--- src/rtl/arm_pkg.sv ---
`default_nettype none
// ============================================================================
// Module      : arm_pkg
// Description : Shared constants and state encoding for the MEM stage with a
//               posted-store write buffer.
// Revision    : 1.0 - initial release
// ============================================================================
package arm_pkg;

   // Default widths and buffer depth used by the MEM stage and write buffer
   localparam int C_DATA_W_DEF     = 32;
   localparam int C_ADDR_W_DEF     = 32;
   localparam int C_DEST_W_DEF     = 4;
   localparam int C_WBUF_DEPTH_DEF = 4;

   // Memory-port controller states
   typedef enum logic [1:0] {
      ST_IDLE    = 2'd0,
      ST_RD_WAIT = 2'd1,
      ST_WR_WAIT = 2'd2
   } mem_state_e;

endpackage : arm_pkg
`default_nettype wire

--- src/rtl/mem_wbuf.sv ---
`default_nettype none
// ============================================================================
// Module      : mem_wbuf
// Description : Circular write buffer holding posted stores (address, data)
//               with a youngest-match lookup on word address.
// Revision    : 1.0 - initial release
// ============================================================================
module mem_wbuf
   import arm_pkg::*;
#(
   parameter int DATA_W = C_DATA_W_DEF,
   parameter int ADDR_W = C_ADDR_W_DEF,
   parameter int DEPTH  = C_WBUF_DEPTH_DEF
) (
   input  logic              clk,
   input  logic              rst,
   input  logic              push,
   input  logic [ADDR_W-1:0] push_addr,
   input  logic [DATA_W-1:0] push_data,
   input  logic              pop,
   input  logic [ADDR_W-3:0] lkp_waddr,
   output logic              full,
   output logic              empty,
   output logic [ADDR_W-1:0] head_addr,
   output logic [DATA_W-1:0] head_data,
   output logic              hit,
   output logic [DATA_W-1:0] hit_data
);

   localparam int PTR_W = $clog2(DEPTH);
   localparam int CNT_W = PTR_W + 1;

   logic [PTR_W-1:0]  head_q, head_d;
   logic [PTR_W-1:0]  tail_q, tail_d;
   logic [CNT_W-1:0]  count_q, count_d;
   logic [ADDR_W-1:0] addr_q [DEPTH];
   logic [ADDR_W-1:0] addr_d [DEPTH];
   logic [DATA_W-1:0] data_q [DEPTH];
   logic [DATA_W-1:0] data_d [DEPTH];

   logic              do_push;
   logic              do_pop;
   logic [PTR_W-1:0]  idx;

   assign full      = (count_q == CNT_W'(DEPTH));
   assign empty     = (count_q == '0);
   assign head_addr = addr_q[head_q];
   assign head_data = data_q[head_q];

   // A pop in the same cycle frees the slot a push into a full buffer needs
   assign do_pop  = pop & ~empty;
   assign do_push = push & (~full | do_pop);

   // Pointer, count and storage next-state
   always_comb begin
      head_d  = head_q;
      tail_d  = tail_q;
      count_d = count_q;
      addr_d  = addr_q;
      data_d  = data_q;
      if (do_push) begin
         addr_d[tail_q] = push_addr;
         data_d[tail_q] = push_data;
         tail_d         = tail_q + PTR_W'(1);
      end
      if (do_pop) begin
         head_d = head_q + PTR_W'(1);
      end
      case ({do_push, do_pop})
         2'b10:   count_d = count_q + CNT_W'(1);
         2'b01:   count_d = count_q - CNT_W'(1);
         default: count_d = count_q;
      endcase
   end

   // Scan oldest to youngest so the last match found is the youngest entry
   always_comb begin
      hit      = 1'b0;
      hit_data = '0;
      idx      = head_q;
      for (int i = 0; i < DEPTH; i++) begin
         idx = head_q + PTR_W'(i);
         if ((CNT_W'(i) < count_q) && (addr_q[idx][ADDR_W-1:2] == lkp_waddr)) begin
            hit      = 1'b1;
            hit_data = data_q[idx];
         end
      end
   end

   // Pointers and occupancy; reset empties the buffer
   always_ff @(posedge clk) begin
      if (rst) begin
         head_q  <= '0;
         tail_q  <= '0;
         count_q <= '0;
      end else begin
         head_q  <= head_d;
         tail_q  <= tail_d;
         count_q <= count_d;
      end
   end

   // Entry storage; contents are only meaningful below count, so no reset
   always_ff @(posedge clk) begin
      addr_q <= addr_d;
      data_q <= data_d;
   end

endmodule : mem_wbuf
`default_nettype wire

--- src/rtl/mem_stage_wbuf.sv ---
`default_nettype none
// ============================================================================
// Module      : mem_stage_wbuf
// Description : Pipeline MEM stage. Stores are posted into a write buffer and
//               drained to backing memory; loads are forwarded from the
//               buffer on a hit or fetched from memory on a miss.
// Revision    : 1.0 - initial release
// ============================================================================
module mem_stage_wbuf
   import arm_pkg::*;
#(
   parameter int DATA_W     = C_DATA_W_DEF,
   parameter int ADDR_W     = C_ADDR_W_DEF,
   parameter int DEST_W     = C_DEST_W_DEF,
   parameter int WBUF_DEPTH = C_WBUF_DEPTH_DEF
) (
   input  logic              clk,
   input  logic              rst,
   input  logic              wb_en_in,
   input  logic              mem_r_en_in,
   input  logic              mem_w_en_in,
   input  logic [ADDR_W-1:0] alu_res_in,
   input  logic [DATA_W-1:0] val_Rm,
   input  logic [DEST_W-1:0] dest_in,
   output logic              wb_en_out,
   output logic              mem_r_en_out,
   output logic [ADDR_W-1:0] alu_res_out,
   output logic [DEST_W-1:0] dest_out,
   output logic [DATA_W-1:0] mem_out,
   output logic              ready,
   output logic              wbuf_empty,
   output logic              mem_req,
   output logic              mem_we,
   output logic [ADDR_W-1:0] mem_addr,
   output logic [DATA_W-1:0] mem_wdata,
   input  logic [DATA_W-1:0] mem_rdata,
   input  logic              mem_ack
);

   mem_state_e        state_q, state_d;
   logic              mem_req_q, mem_req_d;
   logic              mem_we_q, mem_we_d;
   logic [ADDR_W-1:0] mem_addr_q, mem_addr_d;
   logic [DATA_W-1:0] mem_wdata_q, mem_wdata_d;

   logic              ack_v;
   logic              is_load;
   logic              is_store;
   logic              wb_push;
   logic              wb_pop;
   logic              wb_full;
   logic              wb_empty;
   logic              wb_hit;
   logic [DATA_W-1:0] wb_hit_data;
   logic [ADDR_W-1:0] wb_head_addr;
   logic [DATA_W-1:0] wb_head_data;
   logic              rd_done;

   assign wb_en_out    = wb_en_in;
   assign mem_r_en_out = mem_r_en_in;
   assign alu_res_out  = alu_res_in;
   assign dest_out     = dest_in;

   assign mem_req    = mem_req_q;
   assign mem_we     = mem_we_q;
   assign mem_addr   = mem_addr_q;
   assign mem_wdata  = mem_wdata_q;
   assign wbuf_empty = wb_empty;

   // An ack without an outstanding request (e.g. after reset) is stray
   assign ack_v    = mem_ack & mem_req_q;
   // A load wins when both enables are raised; the store is dropped
   assign is_load  = mem_r_en_in;
   assign is_store = mem_w_en_in & ~mem_r_en_in;
   assign wb_pop   = (state_q == ST_WR_WAIT) & ack_v;
   assign wb_push  = is_store & (~wb_full | wb_pop);
   assign rd_done  = is_load & (state_q == ST_RD_WAIT) & ack_v;

   mem_wbuf #(
      .DATA_W (DATA_W),
      .ADDR_W (ADDR_W),
      .DEPTH  (WBUF_DEPTH)
   ) u_wbuf (
      .clk       (clk),
      .rst       (rst),
      .push      (wb_push),
      .push_addr (alu_res_in),
      .push_data (val_Rm),
      .pop       (wb_pop),
      .lkp_waddr (alu_res_in[ADDR_W-1:2]),
      .full      (wb_full),
      .empty     (wb_empty),
      .head_addr (wb_head_addr),
      .head_data (wb_head_data),
      .hit       (wb_hit),
      .hit_data  (wb_hit_data)
   );

   // Stall and load-data return toward the pipeline
   always_comb begin
      ready   = 1'b1;
      mem_out = '0;
      if (is_load) begin
         if (wb_hit) begin
            mem_out = wb_hit_data;
         end else if (rd_done) begin
            mem_out = mem_rdata;
         end else begin
            ready = 1'b0;
         end
      end else if (is_store) begin
         ready = wb_push;
      end
   end

   // Memory-port controller next state; request fields held until ack
   always_comb begin
      state_d     = state_q;
      mem_req_d   = mem_req_q;
      mem_we_d    = mem_we_q;
      mem_addr_d  = mem_addr_q;
      mem_wdata_d = mem_wdata_q;
      case (state_q)
         ST_IDLE: begin
            if (is_load && !wb_hit) begin
               state_d     = ST_RD_WAIT;
               mem_req_d   = 1'b1;
               mem_we_d    = 1'b0;
               mem_addr_d  = alu_res_in;
               mem_wdata_d = '0;
            end else if (!wb_empty) begin
               state_d     = ST_WR_WAIT;
               mem_req_d   = 1'b1;
               mem_we_d    = 1'b1;
               mem_addr_d  = wb_head_addr;
               mem_wdata_d = wb_head_data;
            end else if (wb_push) begin
               // Store into an empty buffer becomes the head this edge
               state_d     = ST_WR_WAIT;
               mem_req_d   = 1'b1;
               mem_we_d    = 1'b1;
               mem_addr_d  = alu_res_in;
               mem_wdata_d = val_Rm;
            end
         end
         ST_RD_WAIT, ST_WR_WAIT: begin
            if (ack_v) begin
               state_d   = ST_IDLE;
               mem_req_d = 1'b0;
               mem_we_d  = 1'b0;
            end
         end
         default: begin
            state_d   = ST_IDLE;
            mem_req_d = 1'b0;
            mem_we_d  = 1'b0;
         end
      endcase
   end

   // Controller state and registered memory-port outputs
   always_ff @(posedge clk) begin
      if (rst) begin
         state_q     <= ST_IDLE;
         mem_req_q   <= 1'b0;
         mem_we_q    <= 1'b0;
         mem_addr_q  <= '0;
         mem_wdata_q <= '0;
      end else begin
         state_q     <= state_d;
         mem_req_q   <= mem_req_d;
         mem_we_q    <= mem_we_d;
         mem_addr_q  <= mem_addr_d;
         mem_wdata_q <= mem_wdata_d;
      end
   end

endmodule : mem_stage_wbuf
`default_nettype wire

--- config.mk ---
export PLATFORM = asap7
export DESIGN_NAME = mem_stage_wbuf
export DESIGN_NICKNAME = d
export VERILOG_FILES = /design/src/rtl/arm_pkg.sv /design/src/rtl/mem_wbuf.sv /design/src/rtl/mem_stage_wbuf.sv
export SDC_FILE = /design/constraint.sdc
export NUM_CORES = 1
export LEC_CHECK = 0
export ABC_AREA = 1
export BUFFER_PORTS_ARGS = -buffer_cell BUFx3_ASAP7_75t_R
export CORE_ASPECT_RATIO = 1.4
export CORE_MARGIN = 2.5
export CORE_UTILIZATION = 30
export CORNER = WC
export CTS_CLUSTER_SIZE = 30
export DETAILED_ROUTE_END_ITERATION = 7
export GPL_ROUTABILITY_DRIVEN = 0
export PLACE_DENSITY_LB_ADDON = 0.12
export SETUP_SLACK_MARGIN = 40.0
export SYNTH_ARGS = -nofsm -noshare
export SYNTH_HDL_FRONTEND = slang
export SYNTH_HIERARCHICAL = 1
export SYNTH_MINIMUM_KEEP_SIZE = 0
export SYNTH_SLANG_ARGS = --single-unit
--- constraint.sdc ---
# times in ps, capacitances in fF
create_clock -name clk -period 960 [get_ports clk]
set_input_delay 48 -clock clk [delete_from_list [all_inputs] [get_ports clk]]
set_output_delay 48 -clock clk [all_outputs]
set_load 1 [all_outputs]
# Word level (Yosys, flattened, before mapping)
# Cells that the tools add are included.
# totals
reg_bits,331
in_bits,106
out_inout_bits,138
elab_cells,137
# op_classes
addsub,6
order_cmp,10
eq_ne,12
muxes,62
bitwise,18
n_reduce_logical,13
# ops
operator,count
2-to-1 mux 32 bit,30
binary-select mux 32 bit (select 2 bit),8
bitwise mux 128 bit,2
== test 30 bit,4
demux 32 bit (select 2 bit),1
greater-or-equal comparator 3 bit (second input constant),5
NOT 2 -> 3 bit,5
2-to-1 mux 1 bit,13
bitwise AND 1 bit,8
2-to-1 mux 2 bit,4
logical AND 1 bit,6
less-than comparator 1 x 3 -> 1 bit (first input constant),2
less-than comparator 2 x 3 -> 1 bit (first input constant),2
one-hot mux 3 bit (2 select lines),1
adder 2 x 1 -> 2 bit (second input constant),2
adder 2 bit (second input constant),2
== test 2 x 1 -> 1 bit (second input constant),2
== test 2 bit (second input constant),2
inequality test 4 x 3 -> 1 bit (second input constant),1
one-hot mux 1 bit (2 select lines),2
one-hot mux 2 bit (2 select lines),1
AND reduction 2 bit,2
adder 3 x 1 -> 3 bit (second input constant),1
== test 3 bit (second input constant),1
other kinds (11),14

# Longest topological paths before layout
# Gate-level depths: netlist of the first run.
# depth
word_depth,14
depth_mapped,26
depth_no_buf,19

# Cells and area by module
# Netlist of the first run, hierarchy kept.
# by_module_without_submodules
mod,n_inst,cells_per_inst,area_each_um2,seq_area_each_um2
mem_wbuf,1,3415,366.847,76.691
mem_stage_wbuf,1,707,77.580,19.537

# Worst setup path after synthesis of the first run
# Ideal clock, no wire load.
# synth_timing
path_type,reg-to-reg
startpoint,register u_wbuf.head_q[1]
endpoint,register mem_addr_q[23] (netlist: mem_addr[23])
setup_ps,30.0
arrival_ps,859.1
t_required_ps,930.0
setup_slack_ps,70.9
stages_incl_launch_ff,23
path_buffers,6
period_less_slack_ps,889.1
cell_sequence,DFFHQNx1 -> BUFx6f -> XOR2x2 -> BUFx6f -> BUFx3 -> OAI21x1 -> AOI21x1 -> NOR2x1 -> NOR2x1 -> NAND2x1 -> NOR2x1 -> NAND2x1 -> NOR2x1 -> BUFx3 -> NOR2x1 -> NAND2x1 -> INVx1 -> AO21x1 -> BUFx3 -> BUFx2 -> OA21x2 -> AND2x2 -> NOR2x2
# synth_between
elab_chain_len,14
word_cells_on_any_way,37
cone_classes,3 x add/sub; 5 x eq/ne; 18 x mux; 4 x bitwise; 7 x reduce/logical
# synth_rtl
item,line_no,rtl
start: declaration,mem_wbuf.sv:33,"logic [PTR_W-1:0] head_q, head_d;"
start signal: assignment,mem_wbuf.sv:93,head_q <= '0;
start signal: assignment,mem_wbuf.sv:97,head_q <= head_d;
adder 2 x 1 -> 2 bit or NOT 2 -> 3 bit (tied branches),"mem_wbuf.sv:82, mem_wbuf.sv:83",
NOT 2 -> 3 bit (not written as such) or binary-select mux 32 bit (select 2 bit) (tied branches),mem_wbuf.sv:83,if ((CNT_W'(i) < count_q) && (addr_q[idx][ADDR_W-1:2] == lkp_waddr)) begin
binary-select mux 32 bit (select 2 bit) or 2-to-1 mux 32 bit (tied branches),mem_wbuf.sv:83,
2-to-1 mux 32 bit (not written as such),mem_wbuf.sv:83,
2-to-1 mux 32 bit (not written as such) or == test 30 bit (tied branches),mem_wbuf.sv:83,
== test 30 bit or logical AND 1 bit (tied branches),mem_wbuf.sv:83,
logical AND 1 bit or 2-to-1 mux 1 bit (tied branches),mem_wbuf.sv:83,
2-to-1 mux 1 bit (2 in series),mem_wbuf.sv:83,
2-to-1 mux 1 bit (*),mem_wbuf.sv:83,
net wb_hit,mem_stage_wbuf.sv:53,logic wb_hit;
zero test 1 bit (*),mem_stage_wbuf.sv:125,if (is_load && !wb_hit) begin
logical AND 1 bit (*),mem_stage_wbuf.sv:125,
inequality test 3 x 2 -> 1 bit (no source line),n/a,
AND reduction 2 bit (no source line),n/a,
end signal: assignment,mem_stage_wbuf.sv:173,mem_addr_q <= mem_addr_d;
end: declaration,mem_stage_wbuf.sv:43,"logic [ADDR_W-1:0] mem_addr_q, mem_addr_d;"
# The timed path passes the listed nets; every way through them passes the cells marked *. The select of a mux whose other input is x is not followed.
# A chain may end at the register's enable or synchronous reset.

# Worst setup path in the final report of the first run
# layout_timing
startpoint,register u_wbuf.head_q[1]
endpoint,output port mem_out[1]
# layout_between
elab_chain_len,12
word_cells_on_any_way,49
cone_classes,3 x add/sub; 4 x eq/ne; 34 x mux; 4 x bitwise; 4 x reduce/logical
# layout_rtl
item,line_no,rtl
adder 2 x 1 -> 2 bit or NOT 2 -> 3 bit (tied branches),"mem_wbuf.sv:82, mem_wbuf.sv:83, mem_wbuf.sv:85",
NOT 2 -> 3 bit (not written as such) or binary-select mux 32 bit (select 2 bit) (tied branches),"mem_wbuf.sv:83, mem_wbuf.sv:85",
binary-select mux 32 bit (select 2 bit) or 2-to-1 mux 32 bit (tied branches),mem_wbuf.sv:83,
2-to-1 mux 32 bit (not written as such),mem_wbuf.sv:83,
2-to-1 mux 32 bit (not written as such) or == test 30 bit (tied branches),mem_wbuf.sv:83,
== test 30 bit or logical AND 1 bit (tied branches),mem_wbuf.sv:83,
logical AND 1 bit or 2-to-1 mux 32 bit (tied branches),mem_wbuf.sv:83,
2-to-1 mux 32 bit (2 in series),mem_wbuf.sv:83,
2-to-1 mux 32 bit (*),mem_wbuf.sv:83,
net wb_hit_data[1],mem_stage_wbuf.sv:54,logic [DATA_W-1:0] wb_hit_data;
2-to-1 mux 32 bit (*),mem_stage_wbuf.sv:104,if (wb_hit) begin
2-to-1 mux 32 bit (*),mem_stage_wbuf.sv:103,if (is_load) begin
end: declaration,mem_stage_wbuf.sv:29,"output logic [DATA_W-1:0] mem_out,"
# Marked as above.

==> summary.txt, run 1 <==
Status = finished with violations
Failing checks = negative setup slack
Capturing point of the worst reg2reg path = mem_addr[15]$_SDFFE_PP0P_
Row count = 167
Xor/xnor share of the synthesized area = 0.6496%
H-tree levels = 1
Via count = 33330
Wire length on M2 = 5404 um
Worst EP arrival = 934 ps
First-pass GRT wire length = 19700 um
Hold Crit Class = input pin to register
Slew @ Worst Pin = 257.8 ps
Post-route ant nets = 0
Clock transition at path regs = 24 ps
Final setup margin = -22.34 ps
Vias in the first global route = 30650
Syn nets = 4228
Setup-failing EPs final = 33
Remaining Overflow, GRT = 0
CTS sink count = 330
Synth warn = 33
GR Util All Layers = 8.494%
CTS tree = done
Final #Nets = 4444
RSZ-0062 raised after global routing = true
CP Capture Type = output port
Fin crit share = 102.3%
Post-DP HPWL = 10340 um
Ports = 244
Fillcell total = 7547
ANT cells = 0
Quantity of I/O buffers inserted on ports = 233
Syn-to-layout area delta = 12.19%
Setup TNS = -458.0 ps
Die H = 50.54 um
Final clock skew = 12.00 ps
Placed cell area = 460.9 um^2
Post-route cell area = 498.6 um^2
Hold Path Depth = 3
Initial Utilization = 30.37%
Period minus WS final = 982.3 ps
Complex-gate fraction of the synthesized area = 29.98%
Worst Hold Path EP = u_wbuf/addr_q[77]$_DFFE_PP_
Detailed Route Iter0 Violations = 408
Clock Latency Late Sink = 117 ps
Max-cap violations = 0
Reg2reg setup slack = 16 ps
Number of synthesized register bits = 330
TritonCTS Buffers = 22
Share of post-route cells with drive strength above 1 = 27.15%
Req. time, crit path = 912 ps
DR WL M4 = 611 um
Synth Instances = 4122
Worst slew margin = 19.43%
Hold Startpoint = alu_res_in[13]
Via density = 6.983
Final wirelength = 14010 um
Main combinational cell family by area after synthesis = simple AND/OR/NAND/NOR gates
Post-Syn Area per Cell = 0.1078 um^2
Slew Viols, Final = 0
Max Clock Freq = 1.018 GHz
CP Class = register to output port
Detailed-route DRC error count = 0
Reg2reg start = u_wbuf/head_q[1]$_SDFFE_PP0P_
Worst Path Max Fanout = 41
CTS Root Cell = BUFx16f
Core Box Area = 1463 um^2
Largest net degree at the start of global routing = 73
Die footprint = 1897 um^2
Endpoints failing hold = 0
VDD IR max = 2568 uV
Routed wl M3 = 7693 um
Max clock buf depth = 3
Mapped Area = 444.4 um^2
Netlist cell types = 29
Pwr/cell area = 3178 nW/um^2
Worst R2R Path Depth = 20
Seq/Total Area, Yosys = 21.65%
Cell leakage power = 6.340 uW
Die X = 37.53 um
Drt pass-1 iters = 4
Nature of the critical path startpoint = register
Simple-gate portion of the synthesized area = 38.42%
Adder-cell share of the synthesized area = 0%
WL per Instance = 2.936 um
worst max-delay path by stage:
stage,start,endpoint,slack (ps),cells past startpoint
3_3_place_gp,u_wbuf/head_q[0]$_SDFFE_PP0P_,mem_out[18],25,20
2_1_floorplan,u_wbuf/head_q[1]$_SDFFE_PP0P_,mem_addr[23]$_SDFFE_PP0P_,71,22
5_1_grt,u_wbuf/head_q[1]$_SDFFE_PP0P_,mem_out[1],-52,19
3_5_place_dp,u_wbuf/head_q[0]$_SDFFE_PP0P_,mem_wdata[9]$_SDFFE_PP0P_,17,20
4_1_cts,u_wbuf/head_q[0]$_SDFFE_PP0P_,mem_out[6],-12,21
6_report,u_wbuf/head_q[1]$_SDFFE_PP0P_,mem_out[1],-22,18
worst max-delay path, stage by stage (launching register included):
cell      delay, ps
DFFHQNx3        128
BUFx6f           43
BUFx8            47
AOI21x1          58
OAI21x1          36
NAND2x1          44
NOR2x1           26
NAND2x1          24
NOR2x1           32
NAND2x1          35
NOR2x2           40
BUFx6f           42
BUFx12f          34
AND2x2           37
NOR2x1           20
AOI21x1          18
OA21x2           38
AND2x2           30
BUFx3            27
sequential cells by signal (all words and copies together) (netlist names):
register	cells
mem_addr	32
u_wbuf/addr_q	128
state_q	2
u_wbuf/head_q	2
u_wbuf/count_q	3
u_wbuf/data_q	128
mem_wdata	32
u_wbuf/tail_q	2
mem_req	1
layer usage:
metal	up-vias	global-route usage (%)	share of wire (%)
M1	13580	-	-
M2	18670	17.88	39
M3	915	19.95	55
M4	160	1.307	4.4
M5	2	1.247	2.1
M6	0	0.003252	0
M7	-	0	0
power breakdown:
part | internal, uW | switching, uW | total [uW] | leakage (uW)
combinational | 325 | 376 | 706 | 5.05
clock | 219 | 134 | 353 | 0.272
sequential | 451 | 73.7 | 526 | 1.02
total | 994 | 584 | 1580 | 6.34
through the flow:
step	setup slack, ps	hold slack [ps]	utilization (%)	total power [uW]	std cells
finish	-22.34	15.51	34.07	1585	4772
global route	-51.84	7.861	34.07	1648	4772
CTS	-12.23	1.961	33.44	1587	4729
detailed placement	16.58	78.95	31.50	1226	4554
global placement	25.20	79.43	31.50	1225	4554
floorplan	70.88	39.32	-	1110	4122
cells in the mapped netlist:
cell type,n,share of area (%)
OAI21x1,302,7.9
OR3x1,3,0.059
AOI21x1,308,8.1
BUFx4f,13,0.34
BUFx2,230,3.8
BUFx12f,4,0.24
DFFHQNx1,330,22
INVx1,289,2.8
AOI211x1,11,0.43
INVx3,2,0.033
NOR2x1,786,15
OR2x2,6,0.12
NOR3x1,39,1.4
BUFx3,70,1.4
OA21x2,144,3.3
OA22x2,1,0.033
AND3x1,27,0.53
AO21x1,510,10
BUFx6f,19,0.62
NAND2x2,5,0.16
XOR2x2,17,0.61
XNOR2x2,1,0.036
BUFx5,1,0.026
NAND2x1,598,12
OAI22x1,5,0.16
AND2x2,325,6.4
NOR2x2,41,1.3
NAND3x1,32,1.2
INVx2,3,0.039
cell usage in the layout, fill, tap and decap left out, types with 17 or more instances in the layout:
master	netlist	routed
XOR2x2	17	17
BUFx3	70	256
NAND2x1	598	570
INVx1	289	283
AND2x2	325	324
NAND3x1	32	32
AOI21x1	308	308
BUFx2	230	184
AND3x1	27	27
DFFHQNx1	330	328
BUFx24	0	23
AO21x1	510	509
OA21x2	144	144
BUFx12f	4	25
NOR2x2	41	71
OAI21x1	302	302
NAND2x2	5	33
NOR3x1	39	37
NOR2x1	786	756
BUFx6f	19	31
repair_timing:
action / CTS / global route
setup buffers: 16 / 35
hold buffers: 114 / 0
hold endpoints to repair: 271 / 0
setup endpoints to repair: 93 / 94
resized for setup: 123 / 104
cloned: 5 / 8
pin swaps: 13 / 26
cell families after synthesis:
family	after synthesis
buf+inv	631
compound gates	1281
xor+xnor	18
simple gates	1862
flops	330
cell type report:
type,count,area [um^2],share of cell area [%]
flip-flops and latches,330,96.29,19.31
inverters,294,13.43,2.693
clock buffers,33,11.75,2.357
clock inverters,7,1.283,0.2573
well taps,418,12.19,2.445
repair buffers,528,52.88,10.61
multi-input cells,3162,310.8,62.33
No activity file was read; power rests on OpenSTA's default activity.
==> run 2: changes to the inputs <==
--- a/config.mk
+++ b/config.mk
@@ -6,14 +6,15 @@
 export NUM_CORES = 1
 export LEC_CHECK = 0
 export ABC_AREA = 1
-export BUFFER_PORTS_ARGS = -buffer_cell BUFx3_ASAP7_75t_R
 export CORE_ASPECT_RATIO = 1.4
-export CORE_MARGIN = 2.5
+export CORE_MARGIN = 2
 export CORE_UTILIZATION = 30
 export CORNER = WC
 export CTS_CLUSTER_SIZE = 30
 export DETAILED_ROUTE_END_ITERATION = 7
+export DONT_BUFFER_PORTS = 1
 export GPL_ROUTABILITY_DRIVEN = 0
+export HOLD_SLACK_MARGIN = 12.0
 export PLACE_DENSITY_LB_ADDON = 0.12
 export SETUP_SLACK_MARGIN = 40.0
 export SYNTH_ARGS = -nofsm -noshare
==> summary.txt, run 2 (synthesized netlist as in run 1, its figures left out) <==
Req. time, crit path = 912 ps (about the same)
Clock transition at path regs = 22 ps (was 24 ps)
CP Class = register to output port (unchanged)
Vias in the first global route = 30590 (was 30650)
Worst slew margin = 3.086% (was 19.43%)
Quantity of I/O buffers inserted on ports = 0 (was 233)
Post-route ant nets = 0 (unchanged)
Hold Path Depth = 3 (unchanged)
Period minus WS final = 941.5 ps (was 982.3 ps)
Row count = 168 (was 167)
VDD IR max = 2094 uV (was 2568 uV)
Nature of the critical path startpoint = register (unchanged)
Drt pass-1 iters = 4 (unchanged)
Core Box Area = 1472 um^2 (was 1463 um^2)
DR WL M4 = 634 um (was 611 um)
Endpoints failing hold = 0 (unchanged)
Max clock buf depth = 3 (unchanged)
Final #Nets = 4401 (was 4444)
Max-cap violations = 0 (unchanged)
Hold Crit Class = input pin to register (unchanged)
Setup TNS = 0 ps (was -458.0 ps)
Post-DP HPWL = 10110 um (was 10340 um)
CP Capture Type = output port (unchanged)
First-pass GRT wire length = 20390 um (was 19700 um)
Setup-failing EPs final = 0 (was 33)
Ports = 244 (unchanged)
Max Clock Freq = 1.062 GHz (was 1.018 GHz)
WL per Instance = 3.101 um (was 2.936 um)
CTS tree = done (unchanged)
Die X = 36.53 um (was 37.53 um)
Final Util = 33.81% (was 34.07%)
Worst R2R Path Depth = 24 (was 20)
Share of post-route cells with drive strength above 1 = 26.84% (was 27.15%)
Final clock skew = 13.98 ps (was 12.00 ps)
Final hold slack = 23.95 ps (was 15.51 ps)
Largest net degree at the start of global routing = 79 (was 73)
Final wirelength = 14670 um (was 14010 um)
Via count = 33550 (was 33330)
Slew Viols, Final = 0 (unchanged)
TritonCTS Buffers = 23 (was 22)
Worst Path Max Fanout = 33 (was 41)
Detailed-route DRC error count = 0 (unchanged)
Inst Count DP = 4326 (was 4554)
ANT cells = 0 (unchanged)
Leading registers by flop count = u_wbuf/addr_q: 128 flops, u_wbuf/data_q: 128 flops (unchanged)
Post-route cell area = 497.8 um^2 (was 498.6 um^2)
Syn-to-layout area delta = 12.00% (was 12.19%)
Status = complete, no violations (was finished with violations)
Pwr/cell area = 3215 nW/um^2 (was 3178 nW/um^2)
Final cell count without fillers = 4732 (was 4772)
GR Util All Layers = 9.322% (was 8.494%)
Clock Latency Late Sink = 119 ps (was 117 ps)
RSZ-0062 raised after global routing = true (unchanged)
Fin crit share = 98.08% (was 102.3%)
CTS Root Cell = BUFx16f (unchanged)
Cell leakage power = 6.273 uW (was 6.340 uW)
Most frequent cells in the layout = NOR2x1, NAND2x1, AO21x1, BUFx2, DFFHQNx1 (was NOR2x1, NAND2x1, AO21x1, DFFHQNx1, AND2x2)
Slew @ Worst Pin = 310.1 ps (was 257.8 ps)
Wire length on M2 = 5458 um (was 5404 um)
Placed cell area = 440.9 um^2 (was 460.9 um^2)
Routed wl M3 = 8360 um (was 7693 um)
Via density = 7.089 (was 6.983)
Commonest non-fill, non-tap cell in the layout = NOR2x1 (unchanged)
Worst EP arrival = 894 ps (was 934 ps)
Initial Utilization = 30.19% (was 30.37%)
H-tree levels = 1 (unchanged)
Die footprint = 1810 um^2 (was 1897 um^2)
Detailed Route Iter0 Violations = 402 (was 408)
Fillcell total = 7710 (was 7547)
Remaining Overflow, GRT = 0 (unchanged)
CTS sink count = 330 (unchanged)
Die H = 49.54 um (was 50.54 um)
[run 2: changes by cell type in the layout (fill, tap and decap cells not counted), moves of 14 or more]
| cell | previous run | this run |
|---|---|---|
| BUFx12f | 25 | 39 |
| NAND2x1 | 570 | 554 |
| BUFx6f | 31 | 54 |
| NAND2x2 | 33 | 49 |
| BUFx3 | 256 | 22 |
| BUFx2 | 184 | 335 |
[run 2: where the power goes]
part	internal, uW	switching [uW]	leakage [uW]
registers	451	76.4	1.02
logic	331	377	4.98
clock network	216	144	0.280
[run 2: layout make-up]
type                       instances  area, um^2  area share (%)
clock inverter                    14       2.333          0.4687
multi-input combinational       3161       311.9           62.65
inverter                         294       13.28           2.668
timing repair buffer             485       50.58           10.16
tap                              421       12.28           2.466
sequential                       330       96.29           19.34
clock buffer                      27       11.14           2.238
[run 2: critical path, stage by stage, from the launching register on]
cell	delay (ps)
DFFHQNx3	119
BUFx6f	43
XOR2x2	52
BUFx6f	36
BUFx12f	38
NAND2x1	31
OA21x2	49
NAND2x1	20
NAND2x1	26
NOR2x1	26
NAND2x1	23
NOR2x1	24
NAND2x2	23
BUFx6f	32
NOR2x2	21
BUFx6f	38
BUFx6f	36
NOR2x1	20
AOI21x1	17
OA21x2	41
AND2x2	34
[run 2: worst paths after layout]
check	startpoint	to	slack, ps
min	alu_res_in[10]	u_wbuf/addr_q[10]$_DFFE_PP_	24
min reg2reg	u_wbuf/addr_q[50]$_DFFE_PP_	u_wbuf/addr_q[50]$_DFFE_PP_	107
max	u_wbuf/head_q[0]$_SDFFE_PP0P_	mem_out[28]	18
max reg2reg	u_wbuf/head_q[0]$_SDFFE_PP0P_	mem_addr[6]$_SDFFE_PP0P_	57
[run 2: metal layers]
layer / share of wire, % / up-vias / GRT usage [%]
M7: 0 / - / 0
M6: 0 / 0 / 0
M5: 1.5 / 0 / 0.9656
M4: 4.3 / 183 / 1.634
M3: 57 / 917 / 22.87
M2: 37 / 18950 / 18.71
M1: - / 13490 / -
[run 2: through the flow]
stage | worst slack (ps) | total power [uW]
2_1_floorplan | 70.88 | 1110
3_3_place_gp | 29.46 | 1186
3_5_place_dp | 27.27 | 1187
4_1_cts | 14.72 | 1592
5_1_grt | -11.42 | 1661
6_report | 18.46 | 1601
[run 2: repair_timing]
item | CTS | global route
endpoints found under the hold margin | 330 | 0
hold buffers | 286 | 0
endpoints found under the setup margin | 97 | 97
pin swaps | 47 | 54
setup buffers | 31 | 26
resized for setup | 234 | 108
cloned | 16 | 6
==> run 3: changes to the inputs <==
--- a/config.mk
+++ b/config.mk
@@ -6,6 +6,7 @@
 export NUM_CORES = 1
 export LEC_CHECK = 0
 export ABC_AREA = 1
+export CAP_MARGIN = 20
 export CORE_ASPECT_RATIO = 1.4
 export CORE_MARGIN = 2
 export CORE_UTILIZATION = 30
@@ -19,6 +20,4 @@
 export SETUP_SLACK_MARGIN = 40.0
 export SYNTH_ARGS = -nofsm -noshare
 export SYNTH_HDL_FRONTEND = slang
-export SYNTH_HIERARCHICAL = 1
-export SYNTH_MINIMUM_KEEP_SIZE = 0
 export SYNTH_SLANG_ARGS = --single-unit
==> summary.txt, run 3 <==
Max Clock Freq = 1.076 GHz (was 1.062 GHz)
Netlist cell types = 26 (was 29)
Period minus WS final = 929.2 ps (was 941.5 ps)
Setup-failing EPs final = 0 (unchanged)
CTS Root Cell = BUFx16f (unchanged)
Primary FF master, synth = DFFHQNx1 (unchanged)
CP Capture Type = output port (unchanged)
Seq/Total Area, Yosys = 22.27% (was 21.65%)
Setup TNS = 0 ps (unchanged)
Final Util = 34.08% (was 33.81%)
Initial Utilization = 30.33% (was 30.19%)
Syn-to-layout area delta = 12.35% (was 12.00%)
Max-cap violations = 0 (unchanged)
Synth warn = 1 (was 33)
Slew Viols, Final = 0 (unchanged)
Detailed Route Iter0 Violations = 400 (was 402)
Post-route ant nets = 0 (unchanged)
Status = complete, no violations (unchanged)
Vias in the first global route = 30400 (was 30590)
Synth area leader = DFFHQNx1 (unchanged)
Most frequent cells in the layout = NOR2x1, AO21x1, NAND2x1, OAI21x1, BUFx2 (was NOR2x1, NAND2x1, AO21x1, BUFx2, DFFHQNx1)
Remaining Overflow, GRT = 0 (unchanged)
Complex-gate fraction of the synthesized area = 31.74% (was 29.98%)
Worst EP arrival = 881 ps (was 894 ps)
Leading registers by flop count = u_wbuf.addr_q: 128 flops, u_wbuf.data_q: 128 flops (was u_wbuf/addr_q: 128 flops, u_wbuf/data_q: 128 flops)
Main combinational cell family by area after synthesis = simple AND/OR/NAND/NOR gates (unchanged)
Clock Latency Late Sink = 120 ps (was 119 ps)
Final clock skew = 12.53 ps (was 13.98 ps)
WL per Instance = 3.083 um (was 3.101 um)
Max incr delay on CP = 120 ps (was 119 ps)
Quantity of I/O buffers inserted on ports = 0 (unchanged)
Inst Count DP = 4259 (was 4326)
DR WL M4 = 734 um (was 634 um)
Via count = 33960 (was 33550)
Synth cell count leaders = NOR2x1, NAND2x1, AO21x1 (unchanged)
H-tree levels = 1 (unchanged)
Synth top area share = 22.27% (was 21.65%)
Via density = 7.248 (was 7.089)
GR Util All Layers = 9.465% (was 9.322%)
Fillcell total = 7307 (was 7710)
Cell leakage power = 6.248 uW (was 6.273 uW)
First-pass GRT wire length = 20260 um (was 20390 um)
Syn nets = 4169 (was 4228)
Final #Nets = 4363 (was 4401)
Endpoints failing hold = 0 (unchanged)
Worst path slowest cell = DFFHQNx3 (unchanged)
Critical path, cell by cell = BUFx6f -> XNOR2x2 -> BUFx6f -> BUFx4f -> AND2x2 -> OAI21x1 -> NAND2x1 -> NOR2x1 -> NAND2x1 -> NOR2x1 -> NAND2x1 -> BUFx3 -> NOR2x2 -> BUFx6f -> BUFx12f -> NOR2x2 -> AO21x1 -> AO21x1 -> AOI21x1 (was BUFx6f -> XOR2x2 -> BUFx6f -> BUFx12f -> NAND2x1 -> OA21x2 -> NAND2x1 -> NAND2x1 -> NOR2x1 -> NAND2x1 -> NOR2x1 -> NAND2x2 -> BUFx6f -> NOR2x2 -> BUFx6f -> BUFx6f -> NOR2x1 -> AOI21x1 -> OA21x2 -> AND2x2)
RSZ-0062 raised after global routing = true (unchanged)
Nature of the critical path startpoint = register (unchanged)
Fin crit share = 96.79% (was 98.08%)
Mapped Area = 432.0 um^2 (was 444.4 um^2)
Number of synthesized register bits = 330 (unchanged)
Hold Crit Class = input pin to register (unchanged)
TritonCTS Buffers = 23 (unchanged)
CTS tree = done (unchanged)
Synth Instances = 4063 (was 4122)
Wire length on M2 = 5495 um (was 5458 um)
ANT cells = 0 (unchanged)
Final cell count without fillers = 4685 (was 4732)
Most frequent cell after synthesis = NOR2x1 (unchanged)
VDD IR max = 1572 uV (was 2094 uV)
Async SR Flop Fraction = 0% (unchanged)
Post-Syn Area per Cell = 0.1063 um^2 (was 0.1078 um^2)
Worst Path Max Fanout = 19 (was 33)
Worst slew margin = 11.16% (was 3.086%)
Die footprint = 1764 um^2 (was 1810 um^2)
Die H = 48.90 um (was 49.54 um)
Xor/xnor share of the synthesized area = 0.4455% (was 0.6496%)
Simple-gate portion of the synthesized area = 36.51% (was 38.42%)
Pwr/cell area = 3019 nW/um^2 (was 3215 nW/um^2)
Req. time, crit path = 912 ps (about the same)
Row count = 165 (was 168)
Largest net degree at the start of global routing = 66 (was 79)
Clock transition at path regs = 26 ps (was 22 ps)
Die X = 36.07 um (was 36.53 um)
Routed wl M3 = 7950 um (was 8360 um)
Share of post-route cells with drive strength above 1 = 20.29% (was 26.84%)
CTS sink count = 330 (unchanged)
Commonest non-fill, non-tap cell in the layout = NOR2x1 (unchanged)
Core Box Area = 1424 um^2 (was 1472 um^2)
CP Class = register to output port (unchanged)
Placed cell area = 430.6 um^2 (was 440.9 um^2)
Ports = 244 (unchanged)
Max clock buf depth = 3 (unchanged)
Post-route cell area = 485.3 um^2 (was 497.8 um^2)
Adder-cell share of the synthesized area = 0% (unchanged)
Top post-synthesis cells by area = DFFHQNx1, NOR2x1, NAND2x1, AO21x1, OAI21x1 (was DFFHQNx1, NOR2x1, NAND2x1, AO21x1, AOI21x1)
Final wirelength = 14440 um (was 14670 um)
Post-DP HPWL = 9939 um (was 10110 um)
Detailed-route DRC error count = 0 (unchanged)
Drt pass-1 iters = 5 (was 4)
Slew @ Worst Pin = 284.3 ps (was 310.1 ps)
[run 3: logic make-up (layout without fill, tap and decap cells)]
logic type,count (synthesis),after routing
and+or+nand+nor,1786,1786
xor gates and xnor gates,12,12
buffers and inverters,631,840
DFF,330,330
AOI/OAI and AO/OA,1304,1304
[run 3: what timing repair did]
item                                    4_1_cts  5_1_grt
hold endpoints to repair                    327        0
gates resized for setup                     175       89
pin swaps                                    33       56
hold buffers                                288        0
gates cloned                                 20        6
endpoints found under the setup margin       33       36
setup buffers                                62       10
[run 3: layer usage]
metal	vias to the layer above	GRT usage [%]
M1	13410	-
M2	19220	20.05
M3	1105	22.24
M4	216	1.558
M5	2	1.205
M6	0	0.003465
M7	-	0
[run 3: final timing paths]
kind | start | endpoint | slack [ps] | depth (start not counted)
worst max-delay path | u_wbuf.head_q[0]$_SDFFE_PP0P_ | mem_out[14] | 31 | 19
worst min-delay path | alu_res_in[31] | u_wbuf.addr_q[95]$_DFFE_PP_ | 21 | 3
worst max register to register | u_wbuf.head_q[0]$_SDFFE_PP0P_ | mem_wdata[9]$_SDFFE_PP0P_ | 61 | 21
worst min register to register | u_wbuf.addr_q[65]$_DFFE_PP_ | u_wbuf.addr_q[65]$_DFFE_PP_ | 106 | 2
[run 3: critical path, delay by kind of cell (launching register included)]
kind / cells / cell delay, ps
XOR/XNOR: 1 / 58
buffers and inverters: 6 / 241
AO/OA/AOI/OAI: 4 / 130
flip-flops: 1 / 120
AND/OR/NAND/NOR: 8 / 199
[run 3: area by class of cell]
cell class	count	area, um^2	share of cell area (%)
Multi-Input combinational cell	3102	299.6	61.72
Sequential cell	330	96.29	19.84
Inverter	289	13.41	2.764
Clock buffer	36	11.49	2.367
Clock inverter	4	0.6415	0.1322
Tap cell	413	12.04	2.481
Timing Repair Buffer	511	51.90	10.69
[run 3: per-stage QoR]
step | setup WS, ps | power [uW] | hold slack (ps)
after detailed placement | 56.51 | 1090 | 43.13
after global routing | 7.985 | 1522 | 18.08
after CTS | 29.69 | 1471 | 12.14
after floorplan | 215.5 | 1018 | 39.32
after global placement | 60.87 | 1090 | 42.78
final | 30.78 | 1465 | 21.49
[run 3: report_power, final]
part           internal, uW  switching [uW]  total (uW)
Sequential              441            74.2         517
Clock                   210             132         342
Combinational           275             327         606
Total                   926             533        1470
